<file path="src/rtl/id_stage_pipe.sv">
// rtl/id_stage_pipe.sv - decode stage: register file, immediate decode, load-use stall, registered ID/EX
// Optional feature macro: PERF_CNT_EN (load-use stall cycle counter on stall_cycles).
module id_stage_pipe #(
    parameter int XLEN       = 32,
    parameter int REG_ADDR_W = 5
) (
    input  logic                  clk,
    input  logic                  rst_n,
    input  logic                  if_valid,
    input  logic [31:0]           if_instr,
    output logic                  id_ready,
    input  logic                  flush,
    input  logic                  wb_reg_write,
    input  logic [REG_ADDR_W-1:0] wb_rd,
    input  logic [XLEN-1:0]       wb_wd,
    input  logic                  ex_ready,
    output logic                  ex_valid,
    output logic [5:0]            ex_opcode,
    output logic [REG_ADDR_W-1:0] ex_rs,
    output logic [REG_ADDR_W-1:0] ex_rt,
    output logic [REG_ADDR_W-1:0] ex_rd,
    output logic [4:0]            ex_shamt,
    output logic [XLEN-1:0]       ex_rs_val,
    output logic [XLEN-1:0]       ex_rt_val,
    output logic [XLEN-1:0]       ex_imm,
    output logic [31:0]           stall_cycles
);

    localparam int NREGS = 2 ** REG_ADDR_W;
    localparam logic [5:0] OP_ANDI = 6'h0C;
    localparam logic [5:0] OP_ORI  = 6'h0D;
    localparam logic [5:0] OP_XORI = 6'h0E;
    localparam logic [5:0] OP_LUI  = 6'h0F;
    localparam logic [5:0] OP_LW   = 6'h23;

    logic [XLEN-1:0]       regs [NREGS];
    logic [5:0]            opcode;
    logic [REG_ADDR_W-1:0] rs, rt, rd;
    logic [4:0]            shamt;
    logic [XLEN-1:0]       rs_val, rt_val, imm;
    logic                  hazard;
    logic                  hold;
    logic                  load;

    assign opcode = if_instr[31:26];
    assign rs     = if_instr[21 +: REG_ADDR_W];
    assign rt     = if_instr[16 +: REG_ADDR_W];
    assign rd     = if_instr[11 +: REG_ADDR_W];
    assign shamt  = if_instr[10:6];

    // Write-through: a same-cycle WB write is visible to the instruction being decoded.
    always_comb begin
        rs_val = regs[rs];
        if (rs == '0)
            rs_val = '0;
        else if (wb_reg_write && wb_rd == rs)
            rs_val = wb_wd;
    end

    always_comb begin
        rt_val = regs[rt];
        if (rt == '0)
            rt_val = '0;
        else if (wb_reg_write && wb_rd == rt)
            rt_val = wb_wd;
    end

    always_comb begin
        imm = {XLEN{if_instr[15]}};
        case (opcode)
            OP_ANDI, OP_ORI, OP_XORI: begin
                imm       = '0;
                imm[15:0] = if_instr[15:0];
            end
            OP_LUI: begin
                imm       = {XLEN{if_instr[15]}};
                imm[31:0] = {if_instr[15:0], 16'h0000};
            end
            default: imm[15:0] = if_instr[15:0];
        endcase
    end

    // rt is compared even for opcodes that do not read it; a spare stall is harmless.
    assign hazard = if_valid && ex_valid && (ex_opcode == OP_LW) && (ex_rt != '0) &&
                    ((ex_rt == rs) || (ex_rt == rt));

    assign hold     = ex_valid && !ex_ready;
    assign id_ready = !flush && !hazard && (!ex_valid || ex_ready);
    assign load     = if_valid && id_ready;

    always_ff @(posedge clk or negedge rst_n) begin
        if (!rst_n) begin
            for (int i = 0; i < NREGS; i++)
                regs[i] <= '0;
        end else if (wb_reg_write && wb_rd != '0) begin
            regs[wb_rd] <= wb_wd;
        end
    end

    always_ff @(posedge clk or negedge rst_n) begin
        if (!rst_n) begin
            ex_valid  <= 1'b0;
            ex_opcode <= '0;
            ex_rs     <= '0;
            ex_rt     <= '0;
            ex_rd     <= '0;
            ex_shamt  <= '0;
            ex_rs_val <= '0;
            ex_rt_val <= '0;
            ex_imm    <= '0;
        end else if (flush) begin
            ex_valid <= 1'b0;
        end else if (!hold) begin
            ex_valid <= if_valid && !hazard;
            if (load) begin
                ex_opcode <= opcode;
                ex_rs     <= rs;
                ex_rt     <= rt;
                ex_rd     <= rd;
                ex_shamt  <= shamt;
                ex_rs_val <= rs_val;
                ex_rt_val <= rt_val;
                ex_imm    <= imm;
            end
        end
    end

`ifdef PERF_CNT_EN
    logic [31:0] stall_q;

    always_ff @(posedge clk or negedge rst_n) begin
        if (!rst_n)
            stall_q <= '0;
        else if (if_valid && hazard && !flush && stall_q != 32'hFFFF_FFFF)
            stall_q <= stall_q + 32'd1;
    end

    assign stall_cycles = stall_q;
`else
    assign stall_cycles = 32'd0;
`endif

endmodule
</file>
<file path="config.mk">
export PLATFORM = asap7
export DESIGN_NAME = id_stage_pipe
export DESIGN_NICKNAME = d
export VERILOG_FILES = /design/src/rtl/id_stage_pipe.sv
export SDC_FILE = /design/constraint.sdc
export NUM_CORES = 2
export LEC_CHECK = 0
export ABC_AREA = 1
export BUFFER_PORTS_ARGS = -buffer_cell BUFx4_ASAP7_75t_R
export CORE_ASPECT_RATIO = 0.7
export CORE_MARGIN = 1
export CORE_UTILIZATION = 57
export CORNER = WC
export DETAILED_ROUTE_END_ITERATION = 6
export PLACE_DENSITY = 0.79
export REMOVE_ABC_BUFFERS = 1
export SYNTH_ARGS = -nofsm -noshare
export SYNTH_HDL_FRONTEND = slang
export SYNTH_SLANG_ARGS = --single-unit
</file>
<file path="constraint.sdc">
# times in ps, capacitances in fF
create_clock -name clk -period 400 [get_ports clk]
set_clock_uncertainty 10 [all_clocks]
set_input_delay 20 -clock clk [delete_from_list [all_inputs] [get_ports clk]]
set_output_delay 20 -clock clk [all_outputs]
set_load 3 [all_outputs]
</file>
==> After elaboration in Yosys (flattened, before gate mapping) <==
Cells that the tools add are included.
{ "op_classes": {"add_sub_neg": 0, "multipliers": 0, "n_div": 0, "n_lt_le_gt_ge": 4, "eq_ne": 10, "n_shift": 0, "mux": 17, "bitwise_logic": 5, "reduce_logical": 25} }
{ "op_table": {"columns": ["op", "count"], "rows": [
  ["1024-bit bitwise mux", 1],
  ["32-bit binary-select mux with 5-bit select", 2],
  ["32-bit two-way mux", 9],
  ["32-bit demux with 5-bit select", 1],
  ["16-bit case mux with 2 select lines", 1],
  ["6-bit by 4-bit == test with 1-bit output (second input constant)", 4],
  ["5-bit == test", 4],
  ["6-bit greater-or-equal comparator (second input constant)", 3],
  ["5-bit inverter with 6-bit output", 3],
  ["16-bit two-way mux", 1],
  ["1-bit logical AND", 13],
  ["5-bit logical NOT", 2],
  ["5-bit nonzero test", 2],
  ["6-bit == test (second input constant)", 1],
  ["6-bit by 1-bit less-than comparator with 1-bit output (second input constant)", 1],
  ["1-bit logical NOT", 4],
  ["3-bit AND reduction", 1],
  ["3-bit OR reduction", 1],
  ["1-bit logical OR", 2],
  ["1-bit two-way mux", 2],
  ["2-bit inequality test (second input constant)", 1],
  ["1-bit inverter", 2]
]} }
{ "totals": {"regBits": 1147, "latchBits": 0, "mem_bits_rw": 0, "romBits": 0, "inputBits": 75, "out_inout_bits": 156, "wordCells": 102, "memories": 0} }

==> Depth between registers and ports, before layout <==
{ "depth": {"word_depth": 9, "mapped_depth": 12, "mapped_depth_nobuf": 10} }

==> Least setup slack after synthesis <==
No wires, ideal clock.
{ "synth_path": {"path_type": "register -> register", "from": "reg ex_rt[4]", "to": "reg ex_imm[10]", "setup_ps": 41.0, "arrival_time_ps": 407.8, "required_ps": 349.0, "slack_ps": -58.8, "stages_incl_launch_ff": 10, "path_buffers": 2, "period_less_slack_ps": 458.8, "path_cell_list": "DFFASRHQNx1 XNOR2x1 NOR2x1 NAND3x1 AOI21x1 NOR3x1 BUFx6f BUFx4f NAND2x1 OAI22x1"} }
{ "synth_between": {"elab_chain_cells": 8, "elab_cells_between_ends": 11, "classes_between": "eq/ne: 2; reduce/logical: 9"} }
{ "synth_lines": {"columns": ["item", "line", "source"], "rows": [
  ["start: declaration", "20", "output logic [REG_ADDR_W-1:0] ex_rt,"],
  ["start signal: assignment", "118", "ex_rt <= rt;"],
  ["5-bit == test / 5-bit nonzero test (equally long branches)", "85, 84", null],
  ["1-bit logical OR / 1-bit logical AND (equally long branches)", "85, 84", null],
  ["1-bit logical AND (*)", "84", "assign hazard = if_valid && ex_valid && (ex_opcode == OP_LW) && (ex_rt != '0) &&"],
  ["1-bit logical NOT (*)", "88", "assign id_ready = !flush && !hazard && (!ex_valid || ex_ready);"],
  ["1-bit logical AND (*) (2 in a row)", "88", null],
  ["1-bit logical AND (*)", "89", "assign load = if_valid && id_ready;"],
  ["3-bit AND reduction (no line) (*)", null, null],
  ["end signal: assignment", "123", "ex_imm <= imm;"],
  ["end: declaration", "25", "output logic [XLEN-1:0] ex_imm,"]
]} }
Mark *: on every way between the ends. The rest lies on a longest branch, timed or not.
A chain may end at the register's enable or synchronous reset.

==> Final worst setup path <==
{ "layout_path": {"from": "reg ex_rt[4]", "to": "reg ex_rt_val[15]"} }
{ "layout_between": {"elab_chain_cells": 8, "elab_cells_between_ends": 11, "classes_between": "eq/ne: 2; reduce/logical: 9"} }
{ "layout_lines": {"columns": ["item", "line", "source"], "rows": [
  ["5-bit == test / 5-bit nonzero test (equally long branches)", "85, 84", null],
  ["1-bit logical OR / 1-bit logical AND (equally long branches)", "85, 84", null],
  ["1-bit logical AND (*)", "84", null],
  ["1-bit logical NOT (*)", "88", null],
  ["1-bit logical AND (*) (2 in a row)", "88", null],
  ["1-bit logical AND (*)", "89", null],
  ["3-bit AND reduction (no line) (*)", null, null],
  ["end signal: assignment", "122", "ex_rt_val <= rt_val;"],
  ["end: declaration", "24", "output logic [XLEN-1:0] ex_rt_val,"]
]} }
Marked as above.

==> reports/metrics.cfg <==
[clock_network]
clockBufferDepth=3
clk_latency_ps=144
h-tree-depth=2
tritoncts=done
root_buffer=BUFx16f
numCtsBuffers=60
cts.sink_count=1115
clk_pin_slew_worst_paths_ps=26

[power_and_ir_drop]
power_leakage_nw=12000
p_total_mw=9.27
p_per_area_nw_per_um2=7340
max-vdd-ir-drop_uv=5160

[critical_path]
r2r_slack_ps=-160
critPathRequiredTime_ps=489
start_kind=flop
end_kind=flop
criticalPathCategory=flop to flop
worst_ep_arrival_time_ps=648
crit_fanout=21

[timing]
setup_slack_ps=-160
maxSlewViolCount=0
period_needed_ps=560
setup-violations-final=125
rsz0062_at_grt=true
relSlewSlack=0.272
hold_viol=0
tightest_slew_ps=233
fmax_ghz=1.79
fin_crit_sh=1.40

[cells_and_area]
final_cells=10616
fillers=9182
antenna_cells=0
nets=10233
drive_gt1_frac=0.183
area_growth_pct=14.4

[grt]
grt_pass1_wl_mm=47.7
grt_max_degree=74
grt_usage=0.182
grt_remaining_overflow=0
grt_pass1_vias=76336

[yosys]
synth-simple-area-share=0.188
yosys_register_bits=1115
synth_top_area_cell=DFFASRHQNx1
netlist_area_um2=1100
ys_seq_area_frac=0.383
ys_top_cells_by_area=DFFASRHQNx1, NOR2x1, AO21x1, OAI21x1, AOI21x1
synth_adder_area_share=0
ys.flop_type=DFFASRHQNx1
async_flop_share=1.00
syn_inst=8519
yosysWarningCount=1
synth_comb_area_leader=compound AO/OA/AOI/OAI gates
syn_avg_cell_area_um2=0.130
yosys.area.top_type_share=0.383
yosysMostFrequentCell=NOR2x1
synth_common_cells=NOR2x1, AO21x1, DFFASRHQNx1, OAI21x1, AOI21x1
synth_xor_area_frac=0.00300
synth_compound_area_frac=0.328
yosysUniqueCellTypes=39

[drt]
route.vias.total=88060
vias_per_cell=8.30
wl_per_cell_um=3.12
routed_wl_mm=33.1
drt_iter0_drc=2462
ant_nets=0
drcViolationCount=0
first_pass_iters=5

[die]
die_area_um2=2120
rows=136
die_w_um=54.6
die-height_um=38.8
num_io_pins=231
start_util=0.572
core-area_um2=1930

[min_path]
hp-class=input port to flop

[place]
portBuffers=198
placedCellCount=10260
gp_congestion=0.635
hpwl_mm=22.5

[job]
cap_violations=0

[outcome]
status=finished, violations left
failed_checks=negative setup slack

[registers in the layout (all words and copies together), names as in the netlist]
name       count
ex_valid       1
ex_shamt       5
regs         992
ex_opcode      6
ex_rd          5
ex_rs          5
ex_rt_val     32
ex_imm        32
ex_rs_val     32
ex_rt          5
[logic make-up (layout without fill, tap and decap cells)]
group / Yosys count / after routing
AO/OA/AOI/OAI: 3414 / 3414
XOR/XNOR: 20 / 20
buffers and inverters: 1688 / 2230
flip-flops: 1115 / 1115
other: 2 / 1147
AND/OR/NAND/NOR: 2280 / 2280
[repair_timing]
action	in CTS	in global routing
endpoints found under the hold margin	1570	0
setup buffers	19	14
cloned	10	7
hold buffers	205	0
setup endpoints to repair	129	129
pin swaps	15	40
[stage by stage]
step / area (µm²) / TNS (ps) / hold slack, ps / setup WS (ps) / util
after global placement: 1200 / -17537 / 22.4 / -90.9 / 0.624
final: 1260 / -16964 / 8.89 / -160 / 0.655
after detailed placement: 1200 / -20018 / 21.6 / -95.0 / 0.624
after CTS: 1260 / -14997 / 0.166 / -152 / 0.652
after global routing: 1260 / -18577 / 5.13 / -172 / 0.655
after floorplan: 1090 / -252497 / -18.2 / -1518 / -
[layout make-up]
cell class / count / area [µm²] / area share
clock buffer: 80 / 29.3 / 0.0232
clock inverter: 30 / 3.44 / 0.00272
inverter: 894 / 40.2 / 0.0318
multi-input combinational: 5714 / 575 / 0.455
sequential: 1115 / 423 / 0.335
tap: 410 / 12.0 / 0.00947
tie: 1147 / 50.2 / 0.0397
timing repair buffer: 1226 / 130 / 0.103
[per-layer routing]
layer	vias up	routed length, µm	track usage
M1	29735	-	-
M2	47996	9240	0.431
M3	9474	15900	0.363
M4	817	6950	0.0701
M5	34	913	0.0295
M6	4	73	0.00231
M7	-	27	0.00127
[report_power, final]
part / internal, mW / switching (mW)
logic: 1.46 / 1.76
clock network: 1.33 / 0.971
registers: 3.19 / 0.554
total: 5.98 / 3.28
[critical path: stages, from the launching register on]
cell         delay, ps
DFFASRHQNx1        118
BUFx3               45
XNOR2x1             33
NOR2x1              24
NAND3x1             24
NAND2x1             24
AO21x2              45
BUFx2               57
BUFx6f              51
OAI21x1             35
OAI21x1             18
[worst paths after layout]
path,cells after the start,from,to
min in group asynchronous,6,rst_n,regs[600]
setup / recovery,10,ex_rt[4],ex_rt_val[15]
hold / removal,6,if_instr[15],ex_imm[15]
hold reg to reg,1,ex_imm[11],ex_imm[11]
setup reg to reg,10,ex_rt[4],ex_rt_val[15]
max in group asynchronous,7,rst_n,regs[119]
[cell usage in the layout, fill, tap and decap left out, types with 20 or more instances in the layout]
cell type and count:
AND2x2 177, AO21x1 1262, AOI21x1 888, AOI22x1 65, BUFx12f 28, BUFx2 475, BUFx24 56, BUFx3 137
BUFx4 184, BUFx5 59, BUFx6f 335, DFFASRHQNx1 1115, INVx1 873, NAND2x1 591, NAND3x1 59, NOR2x1 1254
NOR2x2 50, NOR3x1 32, OA21x2 205, OA22x2 20, OAI21x1 947, OR2x2 30, OR3x1 54, TIEHIx1 1115
TIELOx1 32
Power figures use the tool's default switching activity.
